$ cat src/rtl/up_sampler_n_if.sv
// Sample-path bundle for up_sampler_n.
// The master drives strobes and samples; the slave returns the up-sampled stream.
interface up_sampler_n_if #(
  parameter int WIDTH = 18,
  parameter int CNT_W = 4
);
  logic                    out_en;
  logic                    x_valid;
  logic signed [WIDTH-1:0] x_in;
  logic [CNT_W-1:0]        factor_m1;
  logic                    mode;
  logic                    clear_flags;
  logic signed [WIDTH-1:0] y;
  logic                    y_valid;
  logic [CNT_W-1:0]        y_phase;
  logic                    overrun;
  logic                    underrun;

  modport master (
    output out_en, x_valid, x_in,
    output factor_m1, mode, clear_flags,
    input  y, y_valid, y_phase,
    input  overrun, underrun
  );

  modport slave (
    input  out_en, x_valid, x_in,
    input  factor_m1, mode, clear_flags,
    output y, y_valid, y_phase,
    output overrun, underrun
  );
endinterface

$ cat src/rtl/up_sampler_n.sv
// Run-time selectable 1..MAX_FACTOR interpolating up-sampler
// (zero-stuff or sample-and-hold) with a one-entry input buffer.
module up_sampler_n #(
  parameter int WIDTH      = 18,
  parameter int MAX_FACTOR = 16,
  parameter int CNT_W      = 4
) (
  input logic           clk,
  input logic           reset,
  up_sampler_n_if.slave bus
);

  localparam logic [CNT_W-1:0] MAX_M1 =
    CNT_W'(MAX_FACTOR - 1);

  logic [CNT_W-1:0]        ph;
  logic [CNT_W-1:0]        l_lat;
  logic [CNT_W-1:0]        l_eff;
  logic [CNT_W-1:0]        f_clamp;
  logic signed [WIDTH-1:0] sbuf;
  logic signed [WIDTH-1:0] hold;
  logic signed [WIDTH-1:0] y_q;
  logic [CNT_W-1:0]        yph_q;
  logic                    full;
  logic                    yv_q;
  logic                    ov_q;
  logic                    un_q;
  logic                    consume;
  logic                    set_ov;
  logic                    set_un;

  always_comb begin
    f_clamp = bus.factor_m1;
    if (bus.factor_m1 > MAX_M1) f_clamp = MAX_M1;
    consume = bus.out_en && (ph == '0);
    // frame length is taken from the fresh factor on the tick that starts it
    l_eff  = consume ? f_clamp : l_lat;
    set_ov = bus.x_valid && full && !consume;
    set_un = consume && !full;
  end

  always_ff @(posedge clk or posedge reset) begin
    if (reset) begin
      ph    <= '0;
      l_lat <= '0;
      sbuf  <= '0;
      hold  <= '0;
      full  <= 1'b0;
      y_q   <= '0;
      yv_q  <= 1'b0;
      yph_q <= '0;
      ov_q  <= 1'b0;
      un_q  <= 1'b0;
    end else begin
      yv_q <= bus.out_en;
      if (bus.out_en) begin
        yph_q <= ph;
        ph    <= (ph == l_eff) ? '0 : ph + CNT_W'(1);
        if (consume) begin
          l_lat <= f_clamp;
          y_q   <= full ? sbuf : '0;
          hold  <= full ? sbuf : '0;
        end else begin
          y_q <= bus.mode ? hold : '0;
        end
      end
      // a write on the consume edge refills the buffer after the read
      if (bus.x_valid) begin
        sbuf <= bus.x_in;
        full <= 1'b1;
      end else if (consume) begin
        full <= 1'b0;
      end
      ov_q <= set_ov | (ov_q & ~bus.clear_flags);
      un_q <= set_un | (un_q & ~bus.clear_flags);
    end
  end

  assign bus.y        = y_q;
  assign bus.y_valid  = yv_q;
  assign bus.y_phase  = yph_q;
  assign bus.overrun  = ov_q;
  assign bus.underrun = un_q;

endmodule

$ cat src/flat_wrapper.sv
// flat-port wrapper written by rule: the top's interface ports become plain ports
module up_sampler_n_flat 
#(
  parameter int WIDTH      = 18,
  parameter int MAX_FACTOR = 16,
  parameter int CNT_W      = 4
)
  (clk, reset, bus_out_en, bus_x_valid, bus_x_in, bus_factor_m1, bus_mode, bus_clear_flags, bus_y, bus_y_valid, bus_y_phase, bus_overrun, bus_underrun);
  up_sampler_n_if #(.WIDTH(WIDTH), .CNT_W(CNT_W)) bus_i ();
  input logic clk;
  input logic reset;
  input wire logic [$bits(bus_i.out_en)-1:0] bus_out_en;
  input wire logic [$bits(bus_i.x_valid)-1:0] bus_x_valid;
  input wire logic [$bits(bus_i.x_in)-1:0] bus_x_in;
  input wire logic [$bits(bus_i.factor_m1)-1:0] bus_factor_m1;
  input wire logic [$bits(bus_i.mode)-1:0] bus_mode;
  input wire logic [$bits(bus_i.clear_flags)-1:0] bus_clear_flags;
  output wire logic [$bits(bus_i.y)-1:0] bus_y;
  output wire logic [$bits(bus_i.y_valid)-1:0] bus_y_valid;
  output wire logic [$bits(bus_i.y_phase)-1:0] bus_y_phase;
  output wire logic [$bits(bus_i.overrun)-1:0] bus_overrun;
  output wire logic [$bits(bus_i.underrun)-1:0] bus_underrun;
  assign bus_i.out_en = bus_out_en;
  assign bus_i.x_valid = bus_x_valid;
  assign bus_i.x_in = bus_x_in;
  assign bus_i.factor_m1 = bus_factor_m1;
  assign bus_i.mode = bus_mode;
  assign bus_i.clear_flags = bus_clear_flags;
  assign bus_y = bus_i.y;
  assign bus_y_valid = bus_i.y_valid;
  assign bus_y_phase = bus_i.y_phase;
  assign bus_overrun = bus_i.overrun;
  assign bus_underrun = bus_i.underrun;
  up_sampler_n #(.WIDTH(WIDTH), .MAX_FACTOR(MAX_FACTOR), .CNT_W(CNT_W)) u_core (.clk(clk), .reset(reset), .bus(bus_i));
endmodule
$ cat config.mk
export PLATFORM = asap7
export DESIGN_NAME = up_sampler_n_flat
export DESIGN_NICKNAME = d
export VERILOG_FILES = /design/src/rtl/up_sampler_n_if.sv /design/src/rtl/up_sampler_n.sv /design/src/flat_wrapper.sv
export SDC_FILE = /design/constraint.sdc
export NUM_CORES = 1
export LEC_CHECK = 0
export ABC_AREA = 1
export BUFFER_PORTS_ARGS = -buffer_cell BUFx2_ASAP7_75t_R
export CAP_MARGIN = 10
export CORE_MARGIN = 1
export CORE_UTILIZATION = 58
export CORNER = BC
export CTS_CLUSTER_DIAMETER = 8
export CTS_CLUSTER_SIZE = 16
export DETAILED_ROUTE_END_ITERATION = 16
export GPL_TIMING_DRIVEN = 0
export PLACE_DENSITY = 0.82
export SLEW_MARGIN = 15
export SYNTH_ARGS = -nofsm -noshare
export SYNTH_HDL_FRONTEND = slang
export SYNTH_SLANG_ARGS = --single-unit
$ cat constraint.sdc
# times in ps, capacitances in fF
create_clock -name clk -period 260 [get_ports clk]
set_input_delay 52 -clock clk [delete_from_list [all_inputs] [get_ports clk]]
set_output_delay 52 -clock clk [all_outputs]
set_load 2 [all_outputs]
==> summary.json, run 1 <==
{
  "slew_viol_final": {"value": 0},
  "wire_length_of_the_first_global_routing_pass": {"value": 1430, "unit": "µm"},
  "timing.reg2reg.worst_path_depth": {"value": 6},
  "m2_wl": {"value": 299, "unit": "µm"},
  "irDropWorstVdd": {"value": 0.00696, "unit": "V"},
  "most_used_cell_along_the_critical_path": {"value": "BUFx2_ASAP7_75t_R"},
  "ctsHoldBuffers": {"value": 0},
  "die_area": {"value": 129, "unit": "µm²"},
  "r2r_end": {"value": "u_core.hold[16]$_DFFE_PP0P_"},
  "fp-row-count": {"value": 34},
  "cts_tree": {"value": "built"},
  "criticalPathCategory": {"value": "reg2reg"},
  "drcViolationCount": {"value": 0},
  "postCtsSetupRepairBufs": {"value": 0},
  "period_minus_slack": {"value": 217, "unit": "ps"},
  "clk_pin_slew_worst_paths": {"value": 26, "unit": "ps"},
  "synthMostInstantiatedCell": {"value": "INVx1_ASAP7_75t_R"},
  "hpwl": {"value": 651, "unit": "µm"},
  "synthTopCellsByArea": {"value": "DFFASRHQNx1_ASAP7_75t_R, OAI21x1_ASAP7_75t_R, AO21x1_ASAP7_75t_R"},
  "clockBufferDepth": {"value": 2},
  "drtAntennaViolNets": {"value": 0},
  "min-delay-start": {"value": "bus_out_en"},
  "cells_traversed_along_the_worst_timing_path": {"value": "INVx1, NOR2x2, NAND2x2, BUFx2, BUFx2, AO21x1"},
  "dpl_worst_slack": {"value": 32.6, "unit": "ps"},
  "yosys_warnings": {"value": 1},
  "worst_setup_path_startpoint": {"value": "u_core.ph[1]$_DFFE_PP0P_"},
  "grt_overflow_total": {"value": 0},
  "r2r_setup_slack": {"value": 43, "unit": "ps"},
  "setup-tns-final": {"value": 0, "unit": "ps"},
  "worstSkewPairLatency": {"value": 46, "unit": "ps"},
  "fin_nets": {"value": 508},
  "syn_area_per_cell": {"value": 0.146, "unit": "µm²"},
  "post_synth_top_area_cell": {"value": "DFFASRHQNx1_ASAP7_75t_R"},
  "post_synth_top_cells": {"value": "INVx1_ASAP7_75t_R, DFFASRHQNx1_ASAP7_75t_R, OAI21x1_ASAP7_75t_R, AO21x1_ASAP7_75t_R, NOR2x1_ASAP7_75t_R"},
  "numCtsBuffers": {"value": 9},
  "wl_m4": {"value": 86, "unit": "µm"},
  "grt_start_max_net_pins": {"value": 30},
  "power_per_cell_area": {"value": 24500, "unit": "mW/mm²"},
  "io_buffer_count": {"value": 50},
  "viasPerCell": {"value": 5.99},
  "ys_dominant_reg_cell": {"value": "DFFASRHQNx1_ASAP7_75t_R"},
  "status": {"value": "completed"},
  "setup_viol": {"value": 0},
  "fp.coreArea": {"value": 85.3, "unit": "µm²"},
  "final_layout_size_suffix_gt1_share": {"value": 24.1, "unit": "%"},
  "cts_repair_resize_count": {"value": 0},
  "crit_path_top_delay_cell": {"value": "DFFASRHQNx1_ASAP7_75t_R"},
  "postPlaceCellArea": {"value": 60.0, "unit": "µm²"},
  "initialDrtViolationCount": {"value": 126},
  "final.setup.worst_slack": {"value": 43.1, "unit": "ps"},
  "die_x": {"value": 11.4, "unit": "µm"},
  "cp-end-kind": {"value": "register"},
  "gp_routability_congestion": {"value": 0.529},
  "report.final.hold_viol_count": {"value": 0},
  "synth_cell_types": {"value": 21},
  "async_reset_ff_share": {"value": 100, "unit": "%"},
  "post_synthesis_sequential_element_count": {"value": 70},
  "startpoint_type": {"value": "register"},
  "detail_route.wl_per_cell": {"value": 1.51, "unit": "µm"},
  "die_y": {"value": 11.4, "unit": "µm"},
  "cp_data_arrival_time": {"value": 249, "unit": "ps"},
  "grt_setup_unrepaired": {"value": "false"},
  "drv.max_cap_violation_count": {"value": 0},
  "cellLeakagePower": {"value": 0.0273, "unit": "µW"},
  "drt_first_pass_iters": {"value": 2},
  "final_core_utilization": {"value": 72.2, "unit": "%"},
  "htreeDepth": {"value": 3},
  "routed_wl": {"value": 837, "unit": "µm"},
  "synth-seq-area-share": {"value": 52.3, "unit": "%"},
  "cts_root_buffer": {"value": "BUFx2_ASAP7_75t_R"},
  "first_global_vias": {"value": 3123},
  "p_total": {"value": 1510, "unit": "µW"},
  "netlist_instances": {"value": 348},
  "slowest_delay": {"value": 58, "unit": "ps"},
  "synth_area": {"value": 50.7, "unit": "µm²"},
  "timing.critical_path.fanout_max": {"value": 10},
  "wp_data_required": {"value": 292, "unit": "ps"},
  "finalInstanceArea": {"value": 61.5, "unit": "µm²"},
  "vias": {"value": 3313},
  "timing.rr.start": {"value": "u_core.ph[1]$_DFFE_PP0P_"},
  "clock_sinks": {"value": 70},
  "worst_pin_slew": {"value": 70.3, "unit": "ps"},
  "route.m3.wl": {"value": 416, "unit": "µm"},
  "globalRouteTotalUtil": {"value": 8.73, "unit": "%"},
  "floorplan.initialDensity": {"value": 59.5, "unit": "%"},
  "critical_path.endpoint": {"value": "u_core.hold[16]$_DFFE_PP0P_"},
  "area_growth": {"value": 21.3, "unit": "%"},
  "max_clock_freq": {"value": 4.61, "unit": "GHz"},
  "netlist.area_leader.share": {"value": 52.3, "unit": "%"},
  "hold_path_class": {"value": "in2reg"},
  "antennaDiodeCount": {"value": 0},
  "ioPinCount": {"value": 53},
  "relSlewSlack": {"value": 78.0, "unit": "%"},
  "final_min_period_over_clock_period": {"value": 83.4, "unit": "%"},
  "skew": {"value": 4.02, "unit": "ps"}
}
## flip-flops by register name, summed over array words and instances, names as in the netlist
name / count
u_core.hold: 18
u_core.bus.overrun: 1
u_core.bus.y: 18
u_core.bus.y_valid: 1
u_core.bus.underrun: 1
u_core.full: 1
u_core.bus.y_phase: 4
u_core.ph: 4
u_core.l_lat: 4
u_core.sbuf: 18
## area by class of cell
type | count | area [µm²]
sequential | 70 | 26.5
fill | 471 | 23.7
multi-input combinational | 183 | 19.3
timing repair buffer | 52 | 4.29
inverter | 76 | 3.34
tie | 70 | 3.06
tap | 68 | 1.98
buffer | 18 | 1.55
clock buffer | 14 | 1.34
clock inverter | 2 | 0.160
## layout by cell type (no fill, tap or decap), drive strengths merged
cell,instances
INV,78
OA21,2
TIEHI,70
AOI21,10
NOR3,6
NAND3,1
XOR2,4
NAND2,10
AND3,19
BUF,84
AO21,41
DFFASRHQN,70
AND2,20
NOR2,26
AO32,2
OAI21,42
## stage by stage
step / hold WS (ps) / std cells
global placement: 38.5 / 535
floorplan: 37.4 / 417
global route: 0.744 / 553
finish: 4.51 / 553
detailed placement: 38.7 / 537
CTS: 3.39 / 553
## logic make-up after synthesis
kind of cell	Yosys count	share of synthesized area [%]
simple gates	82	16.9
other cells	1	0.0862
flops	70	52.3
buf+inv	94	9.60
xor+xnor	4	1.26
compound gates	97	19.9
## critical path: cells and delay by family, from the launching register on
kind	cells	cell delay, ps
DFF	1	58
AOI/OAI and AO/OA	1	18
and+or+nand+nor	2	45
buffers and inverters	3	79
## report_power, final
part	total, µW	internal, µW	leakage [µW]	switching [µW]
logic	635	272	0.0184	363
registers	614	538	0.00787	76.6
clock network	259	117	0.00109	142
## layer usage
metal  track usage (%)  vias to the layer above  share of wire [%]
M1                   -                     1273                  -
M2                20.0                     1791                 36
M3                17.2                      207                 50
M4                2.59                       42                 10
M5                3.41                        0                4.2
M6                   0                        0                  0
M7                   0                        -                  0
## worst min path at each step
stage | cells after the start | end | slack [ps]
global route | 1 | u_core.bus.y_valid$_DFF_PP0_ | 0.7
detailed placement | 1 | u_core.bus.y[11]$_DFFE_PP0P_ | 39
global placement | 1 | u_core.bus.y[17]$_DFFE_PP0P_ | 39
floorplan | 1 | u_core.bus.y[0]$_DFFE_PP0P_ | 37
finish | 1 | u_core.bus.y_valid$_DFF_PP0_ | 5
CTS | 1 | u_core.bus.y_valid$_DFF_PP0_ | 3
No activity file was read; power rests on OpenSTA's default activity.
==> run 2: changes to the inputs <==
--- a/config.mk
+++ b/config.mk
@@ -5,17 +5,17 @@
 export SDC_FILE = /design/constraint.sdc
 export NUM_CORES = 1
 export LEC_CHECK = 0
-export ABC_AREA = 1
+export ABC_AREA = 0
 export BUFFER_PORTS_ARGS = -buffer_cell BUFx2_ASAP7_75t_R
 export CAP_MARGIN = 10
 export CORE_MARGIN = 1
-export CORE_UTILIZATION = 58
+export CORE_UTILIZATION = 57
 export CORNER = BC
 export CTS_CLUSTER_DIAMETER = 8
 export CTS_CLUSTER_SIZE = 16
 export DETAILED_ROUTE_END_ITERATION = 16
 export GPL_TIMING_DRIVEN = 0
-export PLACE_DENSITY = 0.82
+export PLACE_DENSITY = 0.81
 export SLEW_MARGIN = 15
 export SYNTH_ARGS = -nofsm -noshare
 export SYNTH_HDL_FRONTEND = slang
==> constraint.sdc (replaced) <==
# times in ps, capacitances in fF
create_clock -name clk -period 205 [get_ports clk]
set_input_delay 41 -clock clk [delete_from_list [all_inputs] [get_ports clk]]
set_output_delay 41 -clock clk [all_outputs]
set_load 2 [all_outputs]
==> summary.json, run 2 <==
{
  "synthTopCellsByArea": {"value": "DFFASRHQNx1_ASAP7_75t_R, OA21x2_ASAP7_75t_R, OAI21x1_ASAP7_75t_R"},
  "final_min_period_over_clock_period": {"value": 98.7, "unit": "%"},
  "yosys_warnings": {"value": 1},
  "final.setup.worst_slack": {"value": 2.60, "unit": "ps"},
  "globalRouteTotalUtil": {"value": 8.05, "unit": "%"},
  "synth-simple-area-share": {"value": 13.3, "unit": "%"},
  "cts_tree": {"value": "built"},
  "setup_viol": {"value": 0},
  "post_synth_top_cells": {"value": "DFFASRHQNx1_ASAP7_75t_R, INVx1_ASAP7_75t_R, OA21x2_ASAP7_75t_R, NAND2x1_ASAP7_75t_R, OR2x2_ASAP7_75t_R"},
  "detail_route.wl_per_cell": {"value": 1.55, "unit": "µm"},
  "criticalPathCategory": {"value": "reg2reg"},
  "ys_dominant_reg_cell": {"value": "DFFASRHQNx1_ASAP7_75t_R"},
  "slew_viol_final": {"value": 0},
  "cp-end-kind": {"value": "register"},
  "synthMostInstantiatedCell": {"value": "DFFASRHQNx1_ASAP7_75t_R"},
  "routed_wl": {"value": 736, "unit": "µm"},
  "route.m3.wl": {"value": 355, "unit": "µm"},
  "drt_first_pass_iters": {"value": 4},
  "floorplan.initialDensity": {"value": 59.2, "unit": "%"},
  "irDropWorstVdd": {"value": 0.00800, "unit": "V"},
  "startpoint_type": {"value": "register"},
  "hpwl": {"value": 552, "unit": "µm"},
  "antennaDiodeCount": {"value": 0},
  "wl_m4": {"value": 76, "unit": "µm"},
  "htreeDepth": {"value": 3},
  "cts_root_buffer": {"value": "BUFx2_ASAP7_75t_R"},
  "ff_latch_area": {"value": 26.5, "unit": "µm²"},
  "grt_setup_unrepaired": {"value": "false"},
  "timing.reg2reg.worst_path_depth": {"value": 6},
  "syn_area_per_cell": {"value": 0.167, "unit": "µm²"},
  "grt_start_max_net_pins": {"value": 39},
  "setup-tns-final": {"value": 0, "unit": "ps"},
  "mostFrequentLayoutCell": {"value": "BUFx2_ASAP7_75t_R"},
  "netlist_instances": {"value": 271},
  "final.fill_count": {"value": 406},
  "die_y": {"value": 10.9, "unit": "µm"},
  "hold_path_class": {"value": "in2reg"},
  "fp-row-count": {"value": 32},
  "report.final.hold_viol_count": {"value": 0},
  "final_layout_size_suffix_gt1_share": {"value": 40.5, "unit": "%"},
  "initialDrtViolationCount": {"value": 100},
  "worst_setup_path_startpoint": {"value": "u_core.ph[2]$_DFFE_PP0P_"},
  "yosys.area_share.xor_xnor": {"value": 1.06, "unit": "%"},
  "viasPerCell": {"value": 6.05},
  "synth_cell_types": {"value": 27},
  "io_buffer_count": {"value": 52},
  "timing.critical_path.fanout_max": {"value": 10},
  "synth_area": {"value": 45.3, "unit": "µm²"},
  "async_reset_ff_share": {"value": 100, "unit": "%"},
  "die_x": {"value": 10.9, "unit": "µm"},
  "dpl_worst_slack": {"value": -16.9, "unit": "ps"},
  "critical_path.endpoint": {"value": "u_core.ph[0]$_DFFE_PP0P_"},
  "m2_wl": {"value": 275, "unit": "µm"},
  "synth_compound_gate_area_share": {"value": 21.3, "unit": "%"},
  "post_synth_top_area_cell": {"value": "DFFASRHQNx1_ASAP7_75t_R"},
  "netlist.area_leader.share": {"value": 58.6, "unit": "%"},
  "ioPinCount": {"value": 53},
  "skew": {"value": 4.13, "unit": "ps"},
  "area_growth": {"value": 25.2, "unit": "%"},
  "period_minus_slack": {"value": 202, "unit": "ps"},
  "drv.max_cap_violation_count": {"value": 0},
  "worstSkewPairLatency": {"value": 45, "unit": "ps"},
  "cp_data_arrival_time": {"value": 244, "unit": "ps"},
  "synth-seq-area-share": {"value": 58.6, "unit": "%"},
  "clockBufferDepth": {"value": 2},
  "r2r_setup_slack": {"value": 3, "unit": "ps"},
  "die_area": {"value": 119, "unit": "µm²"},
  "arithmetic_cell_share_of_the_synthesized_area_counting_full_adders_half_adders_and_majority_gates": {"value": 0, "unit": "%"},
  "gp_routability_congestion": {"value": 0.538},
  "clk_pin_slew_worst_paths": {"value": 25, "unit": "ps"},
  "top_layer": {"value": "M5"},
  "clock_sinks": {"value": 70},
  "fin_nets": {"value": 435},
  "cellLeakagePower": {"value": 0.0259, "unit": "µW"},
  "relSlewSlack": {"value": 66.0, "unit": "%"},
  "power_per_cell_area": {"value": 32500, "unit": "mW/mm²"},
  "r2r_end": {"value": "u_core.ph[0]$_DFFE_PP0P_"},
  "max_clock_freq": {"value": 4.94, "unit": "GHz"},
  "top_library_cells_by_usage_in_the_layout_fill_and_taps_aside": {"value": "BUFx2_ASAP7_75t_R, DFFASRHQNx1_ASAP7_75t_R, TIEHIx1_ASAP7_75t_R"},
  "drtAntennaViolNets": {"value": 0},
  "worst_pin_slew": {"value": 109, "unit": "ps"},
  "multiInputGateArea": {"value": 16.2, "unit": "µm²"},
  "first_global_vias": {"value": 2709},
  "fp.coreArea": {"value": 76.5, "unit": "µm²"},
  "vias": {"value": 2882},
  "numCtsBuffers": {"value": 9},
  "synth_comb_area_leader": {"value": "compound AO/OA/AOI/OAI gates"},
  "wp_data_required": {"value": 246, "unit": "ps"},
  "wire_length_of_the_first_global_routing_pass": {"value": 1240, "unit": "µm"},
  "post_synthesis_sequential_element_count": {"value": 70},
  "timing.rr.start": {"value": "u_core.ph[2]$_DFFE_PP0P_"},
  "drcViolationCount": {"value": 0},
  "status": {"value": "completed"},
  "grt_overflow_total": {"value": 0}
}
-- run 2: cell count changes in the layout (fill, tap and decap cells not counted), moves of 14 or more --
cell                 before  now
INVx1_ASAP7_75t_R        75   33
AO21x1_ASAP7_75t_R       41    3
OA21x2_ASAP7_75t_R        2   25
OAI21x1_ASAP7_75t_R      42   19
NOR2x1_ASAP7_75t_R       24    3
OR2x2_ASAP7_75t_R         0   21
AND3x1_ASAP7_75t_R       19    0
OA211x2_ASAP7_75t_R       0   18
NAND2x1_ASAP7_75t_R       8   22
-- run 2: worst min-delay path by stage --
| stage | slack, ps | cells after the start | startpoint | end |
|---|---|---|---|---|
| floorplan | 31 | 0 | bus_out_en | u_core.bus.y_valid$_DFF_PP0_ |
| global placement | 37 | 1 | u_core.hold[3]$_DFFE_PP0P_ | u_core.hold[3]$_DFFE_PP0P_ |
| detailed placement | 37 | 1 | u_core.hold[5]$_DFFE_PP0P_ | u_core.hold[5]$_DFFE_PP0P_ |
| CTS | 6 | 2 | bus_x_in[17] | u_core.sbuf[17]$_DFFE_PP0P_ |
| global route | 4 | 2 | bus_x_in[12] | u_core.sbuf[12]$_DFFE_PP0P_ |
| finish | 7 | 2 | bus_x_in[13] | u_core.sbuf[13]$_DFFE_PP0P_ |
-- run 2: routing by layer --
layer / track usage, % / vias to the layer above
M3: 15.3 / 191
M5: 2.88 / 0
M7: 0 / -
M1: - / 1089
M6: 0 / 0
M2: 18.9 / 1573
M4: 2.71 / 29
-- run 2: power breakdown --
part / total [µW] / switching [µW] / internal [µW]
registers: 826 / 117 / 710
logic: 592 / 277 / 315
clock network: 423 / 173 / 250
-- run 2: layout make-up --
| cell class | instances | area share (%) |
|---|---|---|
| Clock buffer | 16 | 3.65 |
| Tie cell | 70 | 5.40 |
| Inverter | 35 | 2.75 |
| Buffer | 11 | 1.54 |
| Timing Repair Buffer | 58 | 8.00 |
| Sequential cell | 70 | 46.8 |
| Tap cell | 64 | 3.29 |
| Multi-Input combinational cell | 152 | 28.5 |
-- run 2: through the flow --
stage / power, µW / hold WS [ps] / cell area, µm² / std cells / util [%]
final: 1840 / 7.22 / 56.7 / 476 / 74.1
after global routing: 1900 / 3.86 / 56.7 / 476 / 74.1
after CTS: 1850 / 5.80 / 56.8 / 478 / 74.3
after detailed placement: 1410 / 37.3 / 54.3 / 457 / 70.9
after global placement: 1400 / 37.0 / 53.9 / 456 / 70.5
after floorplan: 1300 / 31.0 / 48.3 / 340 / -
-- run 2: repair_timing --
action                     4_1_cts  5_1_grt
hold buffers                     1        0
hold endpoints to repair         1        0
resized for setup                1        0
setup endpoints to repair       32       14
setup buffers                    4        0
-- run 2: cells by family after synthesis --
group / after synthesis
xor gates and xnor gates: 3
and+or+nand+nor: 63
buffers and inverters: 48
other: 1
AOI/OAI and AO/OA: 86
DFF: 70
-- run 2: worst max-delay path, cell delays in order, from the launching register on --
cell and delay, ps:
DFFASRHQNx1_ASAP7_75t_R 49, AND5x2_ASAP7_75t_R 31, BUFx6f_ASAP7_75t_R 18, AND2x2_ASAP7_75t_R 17, OR4x1_ASAP7_75t_R 22, OR4x1_ASAP7_75t_R 38
AND2x4_ASAP7_75t_R 20
==> run 3: changes to the inputs <==
--- a/config.mk
+++ b/config.mk
@@ -15,6 +15,7 @@
 export CTS_CLUSTER_SIZE = 16
 export DETAILED_ROUTE_END_ITERATION = 16
 export GPL_TIMING_DRIVEN = 0
+export HOLD_SLACK_MARGIN = 12.0
 export PLACE_DENSITY = 0.81
 export SLEW_MARGIN = 15
 export SYNTH_ARGS = -nofsm -noshare
==> summary.json, run 3 (same netlist as run 2, synthesis figures left out) <==
{
  "postPlaceCellArea": {"value": 54.3, "unit": "µm²"},
  "hold_path_class": {"value": "in2async"},
  "max_clock_freq": {"value": 4.95, "unit": "GHz"},
  "worst_pin_slew": {"value": 106, "unit": "ps"},
  "startpoint_type": {"value": "register"},
  "die_y": {"value": 10.9, "unit": "µm"},
  "die_area": {"value": 119, "unit": "µm²"},
  "timing.rr.start": {"value": "u_core.ph[2]$_DFFE_PP0P_"},
  "timing.critical_path.fanout_max": {"value": 10},
  "numCtsBuffers": {"value": 9},
  "cp_data_arrival_time": {"value": 244, "unit": "ps"},
  "drcViolationCount": {"value": 0},
  "mostFrequentLayoutCell": {"value": "BUFx2_ASAP7_75t_R"},
  "grt_setup_unrepaired": {"value": "false"},
  "io_buffer_count": {"value": 52},
  "worstSkewPairLatency": {"value": 45, "unit": "ps"},
  "die_x": {"value": 10.9, "unit": "µm"},
  "grt_start_max_net_pins": {"value": 39},
  "critical_path.endpoint": {"value": "u_core.ph[0]$_DFFE_PP0P_"},
  "finalInstanceArea": {"value": 58.2, "unit": "µm²"},
  "wire_length_of_the_first_global_routing_pass": {"value": 1280, "unit": "µm"},
  "report.final.hold_viol_count": {"value": 0},
  "top_library_cells_by_usage_in_the_layout_fill_and_taps_aside": {"value": "BUFx2_ASAP7_75t_R, DFFASRHQNx1_ASAP7_75t_R, TIEHIx1_ASAP7_75t_R"},
  "globalRouteTotalUtil": {"value": 8.28, "unit": "%"},
  "routed_wl": {"value": 758, "unit": "µm"},
  "final_min_period_over_clock_period": {"value": 98.5, "unit": "%"},
  "detail_route.wl_per_cell": {"value": 1.53, "unit": "µm"},
  "wp_data_required": {"value": 247, "unit": "ps"},
  "fp-row-count": {"value": 32},
  "fin_nets": {"value": 456},
  "floorplan.initialDensity": {"value": 59.2, "unit": "%"},
  "criticalPathCategory": {"value": "reg2reg"},
  "area_growth": {"value": 28.6, "unit": "%"},
  "irDropWorstVdd": {"value": 0.00837, "unit": "V"},
  "drtAntennaViolNets": {"value": 0},
  "drv.max_cap_violation_count": {"value": 0},
  "cts_root_buffer": {"value": "BUFx2_ASAP7_75t_R"},
  "gp_routability_congestion": {"value": 0.538},
  "power.share.switching": {"value": 30.8, "unit": "%"},
  "slew_viol_final": {"value": 0},
  "hpwl": {"value": 552, "unit": "µm"},
  "status": {"value": "completed"},
  "power_per_cell_area": {"value": 31800, "unit": "mW/mm²"},
  "relSlewSlack": {"value": 67.0, "unit": "%"},
  "clock_power_share": {"value": 22.9, "unit": "%"},
  "clock_sinks": {"value": 70},
  "clk_pin_slew_worst_paths": {"value": 25, "unit": "ps"},
  "viasPerCell": {"value": 5.97},
  "final_core_utilization": {"value": 76.1, "unit": "%"},
  "antennaDiodeCount": {"value": 0},
  "htreeDepth": {"value": 3},
  "r2r_setup_slack": {"value": 3, "unit": "ps"},
  "fp.coreArea": {"value": 76.5, "unit": "µm²"},
  "vias": {"value": 2968},
  "grt_overflow_total": {"value": 0},
  "worst_setup_path_startpoint": {"value": "u_core.ph[2]$_DFFE_PP0P_"},
  "clockBufferDepth": {"value": 2},
  "pwr-share-comb": {"value": 32.5, "unit": "%"},
  "cellInternalPower": {"value": 1280, "unit": "µW"},
  "r2r_end": {"value": "u_core.ph[0]$_DFFE_PP0P_"},
  "timing.reg2reg.worst_path_depth": {"value": 6},
  "drt_first_pass_iters": {"value": 5},
  "switching_component_of_the_power": {"value": 570, "unit": "µW"},
  "seqPwrFrac": {"value": 44.6, "unit": "%"},
  "setup_viol": {"value": 0},
  "ioPinCount": {"value": 53},
  "cellLeakagePower": {"value": 0.0268, "unit": "µW"},
  "initialDrtViolationCount": {"value": 93},
  "final_layout_size_suffix_gt1_share": {"value": 43.4, "unit": "%"},
  "cts_tree": {"value": "built"},
  "first_global_vias": {"value": 2788},
  "skew": {"value": 4.06, "unit": "ps"},
  "setup-tns-final": {"value": 0, "unit": "ps"},
  "cp-end-kind": {"value": "register"},
  "period_minus_slack": {"value": 202, "unit": "ps"}
}
## run 3: changes by cell type in the layout (fill, tap and decap cells not counted)
cell	previous run	this run
BUFx2_ASAP7_75t_R	73	94
## run 3: metal layers
metal	GRT usage, %	routed length [µm]	vias to the layer above
M1	-	-	1131
M7	0	0	-
M4	2.81	77	32
M6	0	0	0
M2	19.4	283	1622
M3	15.8	367	183
M5	2.92	29	0
## run 3: worst min-delay path by stage
stage                                    start                           end  slack, ps
floorplan                           bus_out_en  u_core.bus.y_valid$_DFF_PP0_         31
global placement    u_core.hold[3]$_DFFE_PP0P_    u_core.hold[3]$_DFFE_PP0P_         37
detailed placement  u_core.hold[5]$_DFFE_PP0P_    u_core.hold[5]$_DFFE_PP0P_         37
CTS                                      reset   u_core.l_lat[3]$_DFFE_PP0P_         17
global route                      bus_x_in[12]   u_core.sbuf[12]$_DFFE_PP0P_         16
finish                                   reset   u_core.bus.y[4]$_DFFE_PP0P_         17
## run 3: metrics by stage
stage	instances	total power [µW]	hold WS (ps)	setup slack (ps)
after floorplan	340	1300	31.0	2.81
after global placement	456	1400	37.0	-17.4
after detailed placement	457	1410	37.3	-16.9
after CTS	499	1860	16.8	0.778
after global routing	497	1910	16.1	1.01
final	497	1850	17.4	3.14
## run 3: critical path: stages, from the launching register on
cell and delay (ps):
DFFASRHQNx1_ASAP7_75t_R 49, AND5x2_ASAP7_75t_R 31, BUFx6f_ASAP7_75t_R 19, AND2x2_ASAP7_75t_R 17, OR4x1_ASAP7_75t_R 22, OR4x1_ASAP7_75t_R 38
AND2x4_ASAP7_75t_R 20
## run 3: power by group through the flow
| stage | Clock [µW] | Combinational (µW) | Sequential (µW) |
|---|---|---|---|
| 5_1_grt | 441 | 630 | 837 |
| 2_1_floorplan | 0 | 448 | 848 |
| 3_3_place_gp | 0 | 540 | 863 |
| 6_report | 424 | 602 | 826 |
| 3_5_place_dp | 0 | 549 | 863 |
| 4_1_cts | 428 | 605 | 826 |
## run 3: what timing repair did
item                                   CTS  global route
endpoints found under the hold margin   22             0
setup buffers                            4             0
setup endpoints to repair               32            14
hold buffers                            22             0
resized for setup                        1             0
## run 3: area by class of cell
| class | instances | area, µm² |
|---|---|---|
| Buffer | 11 | 0.875 |
| Clock buffer | 16 | 2.07 |
| Fill cell | 386 | 18.3 |
| Inverter | 35 | 1.56 |
| Multi-Input combinational cell | 152 | 16.2 |
| Sequential cell | 70 | 26.5 |
| Tap cell | 64 | 1.87 |
| Tie cell | 70 | 3.06 |
| Timing Repair Buffer | 79 | 6.07 |
